<file path="src/rtl/spwm_pkg.sv">
// spwm_pkg -- shared definitions for the sinusoidal PWM sequencer.
//
// Holds the default staircase geometry (peak step, compare increment,
// duty width, dead time), the step-counter width and the sequencer state
// encoding, so the sequencer and the spwm top level agree on them.
package spwm_pkg;

    localparam int STEPS_DEF     = 21;
    localparam int DUTY_STEP_DEF = 476;
    localparam int W_DEF         = 14;
    localparam int DEAD_CYC_DEF  = 8;

    // Width of the step index; caps the staircase peak at 31.
    localparam int CNT_W = 5;

    typedef enum logic [2:0] {
        IDLE    = 3'd0,
        P_UP    = 3'd1,
        P_DN    = 3'd2,
        DEAD_PN = 3'd3,
        N_UP    = 3'd4,
        N_DN    = 3'd5,
        DEAD_NP = 3'd6
    } spwm_state_t;

    // The positive generator runs only while the positive staircase is live.
    function automatic logic runs_p(input spwm_state_t s);
        return (s == P_UP) || (s == P_DN);
    endfunction

    function automatic logic runs_n(input spwm_state_t s);
        return (s == N_UP) || (s == N_DN);
    endfunction

    // The dead time that follows the negative half still belongs to it.
    function automatic logic is_neg_half(input spwm_state_t s);
        return (s == N_UP) || (s == N_DN) || (s == DEAD_NP);
    endfunction

endpackage

</file>
<file path="src/rtl/spwm_seq_dead_timer.sv">
// dead_timer -- fixed-length dead-time counter for the SPWM sequencer.
//
// Ports:
//   clk    : clock, rising edge
//   rst    : asynchronous active-low reset
//   load   : start a new dead interval (one-cycle pulse)
//   expire : high during the last cycle of the interval, so a state
//            machine acting on it leaves after exactly DEAD_CYC cycles
module dead_timer #(
    parameter int DEAD_CYC = 8
) (
    input  logic clk,
    input  logic rst,
    input  logic load,
    output logic expire
);

    localparam int CW = $clog2(DEAD_CYC + 1);

    logic [CW-1:0] count;

    // Loaded with the full interval on entry to a dead state, then counts
    // down to zero and parks there until the next load.
    always_ff @(posedge clk or negedge rst) begin
        if (!rst) begin
            count <= '0;
        end else if (load) begin
            count <= CW'(DEAD_CYC);
        end else if (count != '0) begin
            count <= count - CW'(1);
        end
    end

    // A value of one marks the final dead cycle: the caller's next edge
    // is the one that leaves the dead state.
    assign expire = (count == CW'(1));

endmodule

</file>
<file path="src/rtl/spwm_seq.sv">
// spwm_seq -- half-sine staircase sequencer driving a positive/negative
// PWM generator pair.
//
// Each half-cycle steps a compare word up from 0 to STEPS and back down to
// 0, advancing one step per period-end pulse of the active generator, then
// holds both generators idle for DEAD_CYC clocks before the other polarity.
//
// Ports:
//   clk                  : clock, rising edge
//   rst                  : asynchronous active-low reset
//   en                   : run request (level); sampled at start and at
//                          half-cycle boundaries only
//   rdy_p, rdy_n         : period-end pulses from the positive/negative PWM
//   e_p, e_n             : count enables for the positive/negative PWM
//   rst_syn_p, rst_syn_n : synchronous clears holding each PWM idle
//   cnt                  : current step index
//   duty                 : compare word, cnt * DUTY_STEP
//   half                 : polarity, 1 while in the negative half
//   cycle_done           : one-cycle pulse at the end of a full sine period
module spwm_seq
    import spwm_pkg::*;
#(
    parameter int STEPS     = STEPS_DEF,
    parameter int DUTY_STEP = DUTY_STEP_DEF,
    parameter int W         = W_DEF,
    parameter int DEAD_CYC  = DEAD_CYC_DEF
) (
    input  logic             clk,
    input  logic             rst,
    input  logic             en,
    input  logic             rdy_p,
    input  logic             rdy_n,
    output logic             e_p,
    output logic             e_n,
    output logic             rst_syn_p,
    output logic             rst_syn_n,
    output logic [CNT_W-1:0] cnt,
    output logic [W-1:0]     duty,
    output logic             half,
    output logic             cycle_done
);

    // Reject geometries the step counter or the duty word cannot hold.
    if (STEPS < 1 || STEPS > 31) begin : g_bad_steps
        $error("spwm_seq: STEPS must lie in 1..31");
    end
    if (longint'(STEPS) * longint'(DUTY_STEP) > (longint'(1) << W) - 1) begin : g_bad_duty
        $error("spwm_seq: STEPS*DUTY_STEP overflows the W-bit duty word");
    end
    if (DEAD_CYC < 1) begin : g_bad_dead
        $error("spwm_seq: DEAD_CYC must be at least 1");
    end

    localparam logic [CNT_W-1:0] STEPS_C = CNT_W'(STEPS);
    localparam logic [CNT_W-1:0] PEAK_DN = CNT_W'(STEPS - 1);

    spwm_state_t      state;
    spwm_state_t      state_nxt;
    logic [CNT_W-1:0] cnt_nxt;
    logic             dead_load;
    logic             dead_expire;
    logic             done_nxt;

    dead_timer #(
        .DEAD_CYC (DEAD_CYC)
    ) u_dead_timer (
        .clk    (clk),
        .rst    (rst),
        .load   (dead_load),
        .expire (dead_expire)
    );

    // Next-state decision. Only the active half's rdy advances the
    // staircase; en is looked at only when a half-cycle or a dead time
    // ends, so a stop request never cuts a staircase short.
    always_comb begin
        state_nxt = state;
        cnt_nxt   = cnt;
        dead_load = 1'b0;
        done_nxt  = 1'b0;
        case (state)
            IDLE: begin
                if (en) begin
                    state_nxt = P_UP;
                    cnt_nxt   = '0;
                end
            end
            P_UP: begin
                if (rdy_p) begin
                    if (cnt < STEPS_C) begin
                        cnt_nxt = cnt + CNT_W'(1);
                    end else begin
                        state_nxt = P_DN;
                        cnt_nxt   = PEAK_DN;
                    end
                end
            end
            P_DN: begin
                if (rdy_p) begin
                    if (cnt != '0) begin
                        cnt_nxt = cnt - CNT_W'(1);
                    end else if (en) begin
                        state_nxt = DEAD_PN;
                        dead_load = 1'b1;
                    end else begin
                        state_nxt = IDLE;
                    end
                end
            end
            DEAD_PN: begin
                if (dead_expire) begin
                    state_nxt = en ? N_UP : IDLE;
                    cnt_nxt   = '0;
                end
            end
            N_UP: begin
                if (rdy_n) begin
                    if (cnt < STEPS_C) begin
                        cnt_nxt = cnt + CNT_W'(1);
                    end else begin
                        state_nxt = N_DN;
                        cnt_nxt   = PEAK_DN;
                    end
                end
            end
            N_DN: begin
                if (rdy_n) begin
                    if (cnt != '0) begin
                        cnt_nxt = cnt - CNT_W'(1);
                    end else if (en) begin
                        state_nxt = DEAD_NP;
                        dead_load = 1'b1;
                    end else begin
                        state_nxt = IDLE;
                    end
                end
            end
            DEAD_NP: begin
                if (dead_expire) begin
                    state_nxt = en ? P_UP : IDLE;
                    cnt_nxt   = '0;
                    done_nxt  = 1'b1;
                end
            end
            default: begin
                state_nxt = IDLE;
                cnt_nxt   = '0;
            end
        endcase
    end

    // State, step index and every control output are registered together,
    // the outputs being decoded from the state being entered so they line
    // up with it in the same cycle.
    always_ff @(posedge clk or negedge rst) begin
        if (!rst) begin
            state      <= IDLE;
            cnt        <= '0;
            e_p        <= 1'b0;
            e_n        <= 1'b0;
            rst_syn_p  <= 1'b1;
            rst_syn_n  <= 1'b1;
            half       <= 1'b0;
            cycle_done <= 1'b0;
        end else begin
            state      <= state_nxt;
            cnt        <= cnt_nxt;
            e_p        <= runs_p(state_nxt);
            e_n        <= runs_n(state_nxt);
            rst_syn_p  <= !runs_p(state_nxt);
            rst_syn_n  <= !runs_n(state_nxt);
            half       <= is_neg_half(state_nxt);
            cycle_done <= done_nxt;
        end
    end

    // The staircase height never exceeds the duty word, so truncation to W
    // bits is lossless.
    assign duty = W'(32'(cnt) * DUTY_STEP);

endmodule

</file>
<file path="config.mk">
export PLATFORM = asap7
export DESIGN_NAME = spwm_seq
export DESIGN_NICKNAME = d
export VERILOG_FILES = /design/src/rtl/spwm_pkg.sv /design/src/rtl/spwm_seq_dead_timer.sv /design/src/rtl/spwm_seq.sv
export SDC_FILE = /design/constraint.sdc
export NUM_CORES = 1
export LEC_CHECK = 0
export ABC_AREA = 1
export BUFFER_PORTS_ARGS = -buffer_cell BUFx2_ASAP7_75t_R
export CORE_ASPECT_RATIO = 0.9
export CORE_MARGIN = 2
export CORE_UTILIZATION = 56
export CORNER = TC
export CTS_CLUSTER_DIAMETER = 30
export DETAILED_ROUTE_END_ITERATION = 8
export PLACE_DENSITY = 0.79
export REMOVE_ABC_BUFFERS = 1
export SLEW_MARGIN = 10
export SYNTH_ARGS = -nofsm -noshare
export SYNTH_HDL_FRONTEND = slang
export SYNTH_SLANG_ARGS = --single-unit
</file>
<file path="constraint.sdc">
# times in ps, capacitances in fF
create_clock -name clk -period 820 [get_ports clk]
set_clock_uncertainty 10 [all_clocks]
set_input_delay 123 -clock clk [delete_from_list [all_inputs] [get_ports clk]]
set_output_delay 123 -clock clk [all_outputs]
set_load 2 [all_outputs]
</file>
# == Word-level counts from Yosys, hierarchy flattened ==
# Cells that the tools add are included.
# classes
n_addsub,3
multipliers,1
n_reduce_logical,11
n_mux,34
n_eq_ne,18
order_cmp,1
# op_table
cell,count
5-bit two-way mux,8
3-bit two-way mux,13
5-bit one-hot mux with 6 select lines,1
3-bit one-hot mux with 7 select lines,1
3-bit == test (second input constant),6
5-bit by 7-bit multiplier with 12-bit output (second input constant),1
2-bit != test (second input constant),5
3-bit by 2-bit == test with 1-bit output (second input constant),3
4-bit two-way mux,2
1-bit two-way mux,7
3-bit by 1-bit == test with 1-bit output (second input constant),2
6-bit AND reduction,1
5-bit by 1-bit adder with 5-bit output (second input constant),1
5-bit less-than comparator (second input constant),1
5-bit nonzero test,1
5-bit by 1-bit subtractor with 5-bit output (second input constant),1
4-bit by 1-bit == test with 1-bit output (second input constant),1
4-bit nonzero test,1
4-bit by 1-bit subtractor with 4-bit output (second input constant),1
3-bit logical NOT,1
1-bit logical OR,3
1-bit logical NOT,2
2-bit two-way mux,1
2-bit by 1-bit != test with 1-bit output (second input constant),1
other kinds (3),3
# totals
out_inout_bits,25
ff_bits,18
elab_cells,77

# == Depth between registers and ports, before layout ==
# Gate-level depths: netlist (run 1).
# depth
ltp_word,7
depth_mapped,12
depth_no_buf,11

# == By module ==
# A second synthesis (run 1) with hierarchy kept.
# unflattened
cells_unflattened,251
hier_area_um2,29.831
# by_module_without_submodules
mod,cells_per_inst,area_each_um2,instances,seq_area_each_um2
spwm_seq,232,26.842,1,4.928
dead_timer,19,2.989,1,1.516

# == Worst setup path after synthesis (run 1) ==
# Ideal clock, no wire load.
# synth_path
kind,flip-flop to output port
start,register cnt[3]
end,output port duty[10]
slack_ps,302.1
n_path_buf,0
t_arrival_ps,384.9
stages_incl_launch_ff,12
path_cell_list,DFFASRHQNx1 INVx2 NAND2x1 AOI21x1 XOR2x2 FAx1 OAI21x1 INVx1 NOR2x1 OAI21x1 OAI21x1 XOR2x1
# synth_between
elab_chain_cells,1
# synth_rtl
element,line_no,source
"start, declared",spwm_seq.sv:37,"output logic [CNT_W-1:0] cnt,"
"start signal, assigned",spwm_seq.sv:167,cnt <= cnt_nxt;
5-bit by 7-bit multiplier with 12-bit output,spwm_seq.sv:179,assign duty = W'(32'(cnt) * DUTY_STEP);
"end, declared",spwm_seq.sv:38,"output logic [W-1:0] duty,"
# Every way passes these cells.

# == Worst setup path in the final report (run 1) ==
# layout_path
start,register cnt[2]
end,output port duty[10]
# The elaborated chain is that of the path after synthesis.

==> implementation parameters, run 1 <==
Parameter                              Value

Finish
  Area growth from synthesis to layout ... 10.3%
  Multi-input logic area ... around 21 um2
  Antenna diodes ... 0
  Share of cells above drive strength 1 ... roughly 28%
  Non-filler cells, final ... roughly 350
  Area taken by flip-flops and latches ... 6.44 um2
  Fillers ... 310
  Number of nets in the layout ... approximately 300

Placed design
  Detailed Place HPWL ... roughly 470 um
  Cell count after placement ... 345
  Number of port buffers ... 27
  Weighted congestion at the end of routability-driven global placement ... around 0.56
  Placement-stage worst setup slack ... between 150 and 200 ps

STA
  Achievable Freq ... 1430 MHz
  Final critical-path share of the clock period ... a little under nine tenths
  Final critical delay including setup and external delays ... around 700 ps
  Number of max-slew violations in the final report ... 0
  Final Hold Fails ... 0
  Setup repair after global routing missed its margin ... no
  Minimum setup slack in the final design ... 119 ps
  Slew @ Worst Pin ... roughly 170 ps
  Final setup TNS ... 0 ps
  Worst rel slew slack ... 46.4%
  Final count of negative-setup-slack endpoints ... 0

Route
  Number of design-rule violations left by the first detailed-router iteration ... between 70 and 80
  Antenna-violating nets left ... 0
  # DRC ... 0
  Routed vias/inst ... ~6.4
  Total routed wirelength ... 554 um
  Per-cell routed wire length ... 1.59 um
  Via count ... 2,218
  First-pass iteration count of the detailed router ... 4

Floorplanning
  Floorplan row count ... 25
  Die Height ... 11.0 um
  Top-Level Pins ... 30
  Die Area ... between 100 and 150 um2
  Starting Density ... 58.7%
  Die span in x ... approximately 12 um
  Core area ... between 50 and 60 um2

Yosys
  Adder-Cell Fraction of Synth Area ... between 1 and 1.5%
  Predominant post-synthesis flop cell ... DFFASRHQNx1_ASAP7_75t_R
  Sequential cell area fraction in the yosys report ... roughly a fifth
  Proportion of netlist area held by the largest area contributor ... between 20% and 30%
  Compound-cell area share of the yosys netlist ... between 20% and 30%
  Synth unique cells ... 32
  Yosys top cell by area ... DFFASRHQNx1_ASAP7_75t_R
  Dominant combinational cell family by area after synthesis ... simple AND/OR/NAND/NOR gates
  Synth Register Bits ... 17
  Syn avg cell area ... around 0.12 um2
  Synthesized instance count ... 265
  Cell types with the highest counts after synthesis ... INVx1_ASAP7_75t_R (31), NOR2x1_ASAP7_75t_R (27), AO21x1_ASAP7_75t_R (23), NAND2x1_ASAP7_75t_R (23), OAI21x1_ASAP7_75t_R (20)
  Biggest area contributors in the synthesized netlist ... DFFASRHQNx1_ASAP7_75t_R (21%), XOR2x2_ASAP7_75t_R (8.4%), NOR2x1_ASAP7_75t_R (7.7%)
  Xor/xnor share of the synthesized area ... a little under an eighth
  Simple-gate portion of the synthesized area ... between 20 and 30%
  Async set or reset register ratio after synthesis ... 100%
  Number of warning messages in the yosys log ... 1
  Most used standard cell by instance count after synthesis ... INVx1_ASAP7_75t_R
  Post-synth design cell area ... approximately 31 um2

Global routing
  Aggregate global routing overflow ... 0
  Number of global-route vias before repair ... just over 2,000
  Global-route wire length before repair ... 945 um
  Overall routing resource usage ... approximately 5.3%
  Pin count of the biggest net entering global routing ... 19

Outcome
  Outcome ... finished, final reports clean

Clock network
  Longest Clk Path Bufs ... 2
  TritonCTS clock tree ... done
  Clock slew at the register clock pins of the worst setup and hold paths ... ~28 ps
  CTS-repair resized insts ... 0
  Insertion delay of the later-clocked pin in the worst-skew pair ... approximately 44 ps
  Postcts setup bufs ... 0
  Total number of clock tree sinks ... 17
  TritonCTS Buffers ... 3
  Root Driver ... BUFx2_ASAP7_75t_R
  H-tree levels ... 1
  Hold buffer count at cts ... 0

Worst setup path
  Arrival time at the worst endpoint ... approximately 570 ps
  Top fanout value on the critical path ... 17
  Required arrival time at the worst endpoint ... 687 ps
  Class of the most critical setup path ... flop to primary output
  Endpoint type of the worst setup path ... primary output
  Startpoint class of the critical path ... flop

Hold path
  Worst hold path class ... flop to flop

Flow run
  Number of max-cap violations ... 0
-- logic make-up after synthesis --
| family | after synthesis |
|---|---|
| AND/OR/NAND/NOR | 93 |
| AO/OA/AOI/OAI | 76 |
| buffers and inverters | 53 |
| XOR/XNOR | 22 |
| flip-flops | 17 |
| adder cells (fa/ha/maj) | 2 |
| other | 2 |
-- routing by layer --
metal	vias up	wire length (um)	track usage, %	share of wire [%]
M7	-	0	0	0
M1	899	-	-	-
M5	0	11	0.907	2.0
M4	13	68	1.96	12
M2	1182	227	13.6	41
M6	0	0	0	0
M3	124	247	9.38	45
-- sequential cells by signal, indices dropped and copies added (netlist names) --
| signal | flops |
|---|---|
| e_p | 1 |
| u_dead_timer.count | 4 |
| half | 1 |
| rst_syn_n | 1 |
| e_n | 1 |
| cycle_done | 1 |
| state | 2 |
| cnt | 5 |
| rst_syn_p | 1 |
-- critical path: stages (launching register included) --
cell,delay [ps]
DFFASRHQNx1_ASAP7_75t_R,121
INVx2_ASAP7_75t_R,56
NAND2x1_ASAP7_75t_R,38
AOI21x1_ASAP7_75t_R,22
XOR2x2_ASAP7_75t_R,39
FAx1_ASAP7_75t_R,86
OAI21x1_ASAP7_75t_R,37
INVx1_ASAP7_75t_R,25
NOR2x1_ASAP7_75t_R,21
OAI21x1_ASAP7_75t_R,13
OAI21x1_ASAP7_75t_R,14
XOR2x1_ASAP7_75t_R,26
BUFx2_ASAP7_75t_R,23
-- placed cells by master (no fill, tap or decap), drive strengths merged --
cell,instances
NOR2,27
INV,38
TIELO,2
OR2,1
TIEHI,17
OAI21,20
BUF,32
DFFASRHQN,17
AOI221,2
AND3,15
NAND2,25
NOR3,1
AND4,1
XOR2,18
OA211,3
AO21,23
AND2,11
NAND3,2
XNOR2,4
OR3,10
AO32,1
OA21,6
AOI21,19
OA22,2
FA,2
-- worst paths after layout --
path	end	depth (start not counted)	startpoint	slack, ps
setup / recovery	duty[10]	12	cnt[2]	119
hold / removal	u_dead_timer.count[3]	1	u_dead_timer.count[3]	49
setup reg to reg	rst_syn_p	8	cnt[1]	429
hold reg to reg	u_dead_timer.count[3]	1	u_dead_timer.count[3]	49
max in group asynchronous	rst_syn_n	1	rst	685
min in group asynchronous	e_p	1	rst	71
-- per-stage QoR --
step | area (um2) | hold slack, ps | util [%]
2_1_floorplan | 30.0 | 46.9 | -
3_3_place_gp | 33.5 | 49.2 | 64.2
3_5_place_dp | 33.5 | 49.8 | 64.2
4_1_cts | 33.8 | 48.4 | 64.8
5_1_grt | 33.8 | 50.9 | 64.8
6_report | 33.8 | 48.6 | 64.8
-- cell type report --
class                      instances  area share [%]
clock buffer                       4           0.864
inverter                          38            5.27
timing repair buffer              28            6.09
tap                               50            4.32
tie                               19            2.46
sequential                        17            19.1
multi-input combinational        193            61.9
Power of run 1 is not shown: default switching activity piles up to over one toggle a cycle in this logic, so the estimate is an artifact.
==> run 2: changes to the inputs <==
==> constraint.sdc (replaced) <==
# times in ps, capacitances in fF
create_clock -name clk -period 820 [get_ports clk]
set_clock_uncertainty 10 [all_clocks]
set_input_delay 123 -clock clk [delete_from_list [all_inputs] [get_ports clk]]
set_output_delay 123 -clock clk [all_outputs]
set_load 0.5 [all_outputs]
==> implementation parameters, run 2 (synthesized netlist as in run 1, its figures left out) <==
Parameter                              Value

STA
  Final Hold Fails ... 0 (unchanged)
  Final critical-path share of the clock period ... 85.6% (was 85.5%)
  Setup repair after global routing missed its margin ... no (unchanged)
  Slew @ Worst Pin ... 168 ps (was 172 ps)
  Final count of negative-setup-slack endpoints ... 0 (unchanged)
  Final setup TNS ... 0 ps (unchanged)
  Hold WS ... 47.8 ps (was 48.6 ps)
  Worst rel slew slack ... 47.5% (was 46.4%)
  Minimum setup slack in the final design ... 118 ps (was 119 ps)
  Final critical delay including setup and external delays ... 702 ps (was 701 ps)
  Achievable Freq ... 1430 MHz (about the same)
  Number of max-slew violations in the final report ... 0 (unchanged)

Global routing
  Overall routing resource usage ... 5.15% (was 5.31%)
  Number of global-route vias before repair ... 1,944 (was 2,048)
  Pin count of the biggest net entering global routing ... 19 (unchanged)
  Aggregate global routing overflow ... 0 (unchanged)
  Global-route wire length before repair ... 917 um (was 945 um)

Clock network
  Clock slew at the register clock pins of the worst setup and hold paths ... 29 ps (was 28 ps)
  Insertion delay of the later-clocked pin in the worst-skew pair ... 44 ps (about the same)
  Postcts setup bufs ... 0 (unchanged)
  H-tree levels ... 1 (unchanged)
  Hold buffer count at cts ... 0 (unchanged)
  CTS-repair resized insts ... 0 (unchanged)
  TritonCTS clock tree ... done (unchanged)
  TritonCTS Buffers ... 3 (unchanged)
  Root Driver ... BUFx2_ASAP7_75t_R (unchanged)
  Total number of clock tree sinks ... 17 (unchanged)
  Longest Clk Path Bufs ... 2 (unchanged)

Placed design
  Weighted congestion at the end of routability-driven global placement ... 0.560 (was 0.562)
  Cell count after placement ... 345 (unchanged)
  Placement-stage worst setup slack ... 172 ps (was 170 ps)
  Number of port buffers ... 27 (unchanged)
  Detailed Place HPWL ... 461 um (was 469 um)

Worst setup path
  Kind of cell with the highest combined delay on the critical path ... flip-flops (unchanged)
  Required arrival time at the worst endpoint ... 687 ps (about the same)
  Delay of the slowest critical-path stage ... 122 ps (was 121 ps)
  R2R cell count ... 8 (unchanged)
  Startpoint class of the critical path ... flop (unchanged)
  Cell mode on critical path ... OAI21x1_ASAP7_75t_R (unchanged)
  Worst flop-to-flop path startpoint ... cnt[1] (unchanged)
  Endpoint type of the worst setup path ... primary output (unchanged)
  Arrival time at the worst endpoint ... 569 ps (was 568 ps)
  Class of the most critical setup path ... flop to primary output (unchanged)
  Cell with the biggest individual delay on the critical path ... DFFASRHQNx1_ASAP7_75t_R (unchanged)
  Reg2Reg Setup Slack ... 432 ps (was 429 ps)
  Ordered cell list for the critical path ... INVx2, NAND2x1, AOI21x1, XOR2x2, FAx1, OAI21x1, INVx1, NOR2x1, OAI21x1, OAI21x1, XOR2x1, BUFx2 (unchanged)
  Top fanout value on the critical path ... 17 (unchanged)
  Count of buffering cells on the critical path with inverters included ... 3 (unchanged)
  Reg-to-Reg End ... rst_syn_p (unchanged)

Finish
  Share of cells above drive strength 1 ... 28.4% (unchanged)
  Fillers ... 298 (was 310)
  Biggest register ... cnt (unchanged)
  Max FFs per register ... 5 (unchanged)
  Number of nets in the layout ... 307 (unchanged)
  Commonest cells after routing, fill and taps aside ... INVx1_ASAP7_75t_R (31), BUFx2_ASAP7_75t_R (31), NOR2x1_ASAP7_75t_R (27), NAND2x1_ASAP7_75t_R (23), AO21x1_ASAP7_75t_R (23) (unchanged)
  Registers with the most flip-flops ... cnt: 5 flops, u_dead_timer.count: 4 flops, state: 2 flops (unchanged)
  Area growth from synthesis to layout ... 10.3% (unchanged)
  Non-filler cells, final ... 349 (unchanged)
  Antenna diodes ... 0 (unchanged)

Route
  First-pass iteration count of the detailed router ... 3 (was 4)
  Antenna-violating nets left ... 0 (unchanged)
  Per-cell routed wire length ... 1.57 um (was 1.59 um)
  Number of design-rule violations left by the first detailed-router iteration ... 64 (was 73)
  Routed vias/inst ... 6.44 (was 6.36)
  Total routed wirelength ... 548 um (was 554 um)
  Via count ... 2,246 (was 2,218)
  # DRC ... 0 (unchanged)

Floorplanning
  Starting Density ... 58.7% (unchanged)
  Core area ... 52.1 um2 (unchanged)
  Die Height ... 11.0 um (unchanged)
  Die Area ... 130 um2 (unchanged)
  Floorplan row count ... 25 (unchanged)
  Top-Level Pins ... 30 (unchanged)
  Die span in x ... 11.8 um (unchanged)

Hold path
  Hold Path Stages ... 1 (unchanged)
  Worst hold path class ... flop to flop (unchanged)
  Hold path start ... u_dead_timer.count[3] (unchanged)
  Endpoint of the worst hold path ... u_dead_timer.count[3] (unchanged)

Outcome
  Outcome ... finished, final reports clean (unchanged)

Flow run
  Number of max-cap violations ... 0 (unchanged)
==> run 2: cell counts in the layout (fill, tap and decap cells not counted) <==
No cell type changed its count.
==> run 2: cell type report <==
cell class / count / area [um2] / area share [%]
Multi-Input combinational cell: 193 / 20.9 / 61.9
Inverter: 38 / 1.78 / 5.27
Timing Repair Buffer: 28 / 2.06 / 6.09
Clock buffer: 4 / 0.292 / 0.864
Sequential cell: 17 / 6.44 / 19.1
Tap cell: 50 / 1.46 / 4.32
Tie cell: 19 / 0.831 / 2.46
==> run 2: how the worst max path moves through the flow <==
stage	startpoint	to	slack, ps	cells past startpoint
floorplan	cnt[2]	duty[10]	229	11
global placement	cnt[2]	duty[10]	186	12
detailed placement	cnt[2]	duty[10]	172	12
CTS	cnt[2]	duty[10]	118	12
global route	cnt[2]	duty[10]	93	12
finish	cnt[2]	duty[10]	118	12
==> run 2: stage by stage <==
step,area (um2),util [%]
final,33.8,64.8
after floorplan,30.0,-
after CTS,33.8,64.8
after detailed placement,33.5,64.2
after global placement,33.5,64.2
after global routing,33.8,64.8
==> run 2: per-layer routing <==
layer | share of wire (%) | wire [um] | global-route usage [%] | vias up
M3 | 45 | 245 | 8.80 | 120
M5 | 1.5 | 8 | 0.938 | 0
M4 | 11 | 60 | 1.80 | 11
M1 | - | - | - | 898
M7 | 0 | 0 | 0 | -
M6 | 0 | 0 | 0 | 0
M2 | 43 | 233 | 13.6 | 1217
Power of run 2 is left out for the same reason.
==> run 3: changes to the inputs <==
--- a/config.mk
+++ b/config.mk
@@ -9,11 +9,11 @@
 export BUFFER_PORTS_ARGS = -buffer_cell BUFx2_ASAP7_75t_R
 export CORE_ASPECT_RATIO = 0.9
 export CORE_MARGIN = 2
-export CORE_UTILIZATION = 56
+export CORE_UTILIZATION = 60
 export CORNER = TC
 export CTS_CLUSTER_DIAMETER = 30
 export DETAILED_ROUTE_END_ITERATION = 8
-export PLACE_DENSITY = 0.79
+export PLACE_DENSITY = 0.84
 export REMOVE_ABC_BUFFERS = 1
 export SLEW_MARGIN = 10
 export SYNTH_ARGS = -nofsm -noshare
==> implementation parameters, run 3 (synthesized netlist as in run 1, its figures left out) <==
Parameter                              Value

Finish
  Number of nets in the layout ... 307 (unchanged)
  Max FFs per register ... 5 (unchanged)
  Biggest register ... cnt (unchanged)
  Area growth from synthesis to layout ... 10.5% (was 10.3%)
  Share of cells above drive strength 1 ... 28.4% (unchanged)
  Antenna diodes ... 0 (unchanged)
  Registers with the most flip-flops ... cnt: 5 flops, u_dead_timer.count: 4 flops, state: 2 flops (unchanged)
  Commonest cells after routing, fill and taps aside ... INVx1_ASAP7_75t_R (31), BUFx2_ASAP7_75t_R (30), NOR2x1_ASAP7_75t_R (27), NAND2x1_ASAP7_75t_R (23), AO21x1_ASAP7_75t_R (23) (was INVx1_ASAP7_75t_R (31), BUFx2_ASAP7_75t_R (31), NOR2x1_ASAP7_75t_R (27), NAND2x1_ASAP7_75t_R (23), AO21x1_ASAP7_75t_R (23))
  Non-filler cells, final ... 347 (was 349)
  Commonest non-fill, non-tap cell in the layout ... INVx1_ASAP7_75t_R

Worst setup path
  Kind of cell with the highest combined delay on the critical path ... flip-flops (unchanged)
  Destination of the critical timing path ... duty[10] (unchanged)
  Worst flop-to-flop path startpoint ... cnt[1] (unchanged)
  R2R cell count ... 8 (unchanged)
  Count of buffering cells on the critical path with inverters included ... 3 (unchanged)
  Reg-to-Reg End ... rst_syn_p (unchanged)
  Top fanout value on the critical path ... 17 (unchanged)
  Endpoint type of the worst setup path ... primary output (unchanged)
  Reg2Reg Setup Slack ... 430 ps (was 432 ps)
  Worst path depth ... 12 (unchanged)
  Startpoint class of the critical path ... flop (unchanged)
  Arrival time at the worst endpoint ... 569 ps (about the same)
  Class of the most critical setup path ... flop to primary output (unchanged)
  Delay of the slowest critical-path stage ... 122 ps (about the same)
  Cell mode on critical path ... OAI21x1_ASAP7_75t_R (unchanged)
  Cell with the biggest individual delay on the critical path ... DFFASRHQNx1_ASAP7_75t_R (unchanged)
  Required arrival time at the worst endpoint ... 687 ps (about the same)
  Startpoint of the most critical setup path ... cnt[2] (unchanged)
  Ordered cell list for the critical path ... INVx2, NAND2x1, AOI21x1, XOR2x2, FAx1, OAI21x1, INVx1, NOR2x1, OAI21x1, OAI21x1, XOR2x1, BUFx2 (unchanged)

Route
  Via count ... 2,271 (was 2,246)
  Per-cell routed wire length ... 1.54 um (was 1.57 um)
  Routed vias/inst ... 6.54 (was 6.44)
  Antenna-violating nets left ... 0 (unchanged)
  Total routed wirelength ... 533 um (was 548 um)
  First-pass iteration count of the detailed router ... 2 (was 3)
  # DRC ... 0 (unchanged)
  Number of design-rule violations left by the first detailed-router iteration ... 78 (was 64)

Floorplanning
  Top-Level Pins ... 30 (unchanged)
  Core area ... 48.3 um2 (was 52.1 um2)
  Die span in x ... 11.5 um (was 11.8 um)
  Die Height ... 10.8 um (was 11.0 um)
  Starting Density ... 63.4% (was 58.7%)
  Floorplan row count ... 24 (was 25)
  Die Area ... 124 um2 (was 130 um2)

Clock network
  H-tree levels ... 1 (unchanged)
  Insertion delay of the later-clocked pin in the worst-skew pair ... 45 ps (was 44 ps)
  TritonCTS Buffers ... 3 (unchanged)
  Hold buffer count at cts ... 0 (unchanged)
  Clock slew at the register clock pins of the worst setup and hold paths ... 30 ps (was 29 ps)
  Longest Clk Path Bufs ... 2 (unchanged)
  Postcts setup bufs ... 0 (unchanged)
  Root Driver ... BUFx2_ASAP7_75t_R (unchanged)
  TritonCTS clock tree ... done (unchanged)
  Total number of clock tree sinks ... 17 (unchanged)
  CTS-repair resized insts ... 0 (unchanged)

STA
  Slew @ Worst Pin ... 165 ps (was 168 ps)
  Final critical-path share of the clock period ... 85.6% (about the same)
  Final count of negative-setup-slack endpoints ... 0 (unchanged)
  Number of max-slew violations in the final report ... 0 (unchanged)
  Setup repair after global routing missed its margin ... no (unchanged)
  Worst rel slew slack ... 48.4% (was 47.5%)
  Minimum setup slack in the final design ... 118 ps (about the same)
  Final Hold Fails ... 0 (unchanged)
  Final setup TNS ... 0 ps (unchanged)
  Achievable Freq ... 1430 MHz (about the same)
  Hold WS ... 47.9 ps (was 47.8 ps)
  Final critical delay including setup and external delays ... 702 ps (about the same)

Global routing
  Number of global-route vias before repair ... 1,953 (was 1,944)
  Aggregate global routing overflow ... 0 (unchanged)
  Global-route wire length before repair ... 885 um (was 917 um)
  Pin count of the biggest net entering global routing ... 19 (unchanged)
  Overall routing resource usage ... 5.21% (was 5.15%)

Flow run
  Number of max-cap violations ... 0 (unchanged)

Placed design
  Number of port buffers ... 27 (unchanged)
  Weighted congestion at the end of routability-driven global placement ... 0.547 (was 0.560)
  Detailed Place HPWL ... 451 um (was 461 um)
  Cell count after placement ... 343 (was 345)
  Placement-stage worst setup slack ... 173 ps (was 172 ps)

Outcome
  Outcome ... finished, final reports clean (unchanged)

Hold path
  Worst hold path class ... flop to flop (unchanged)
==> run 3: stage by stage <==
step	cell area, um2	utilization, %
6_report	33.8	70.1
5_1_grt	33.8	70.1
4_1_cts	33.8	70.1
3_5_place_dp	33.4	69.2
3_3_place_gp	33.4	69.2
2_1_floorplan	30.0	-
==> run 3: worst min-delay path by stage <==
| stage | startpoint | to | slack (ps) | cells after the start |
|---|---|---|---|---|
| after floorplan | u_dead_timer.count[3] | u_dead_timer.count[3] | 47 | 1 |
| after global placement | u_dead_timer.count[3] | u_dead_timer.count[3] | 49 | 1 |
| after detailed placement | u_dead_timer.count[3] | u_dead_timer.count[3] | 49 | 1 |
| after CTS | u_dead_timer.count[3] | u_dead_timer.count[3] | 48 | 1 |
| after global routing | u_dead_timer.count[3] | u_dead_timer.count[3] | 51 | 1 |
| final | u_dead_timer.count[3] | u_dead_timer.count[3] | 48 | 1 |
==> run 3: layout make-up <==
class	instances	area [um2]
clock buffer	4	0.423
fill	294	14.4
inverter	38	1.78
multi-input combinational	193	20.9
sequential	17	6.44
tap	48	1.40
tie	19	0.831
timing repair buffer	28	2.06
==> run 3: routing by layer <==
layer	track usage, %	wire (um)
M2	12.7	225
M3	9.89	236
M4	1.64	58
M5	0.886	13
M6	0	0
M7	0	0
Power of run 3 is left out for the same reason.
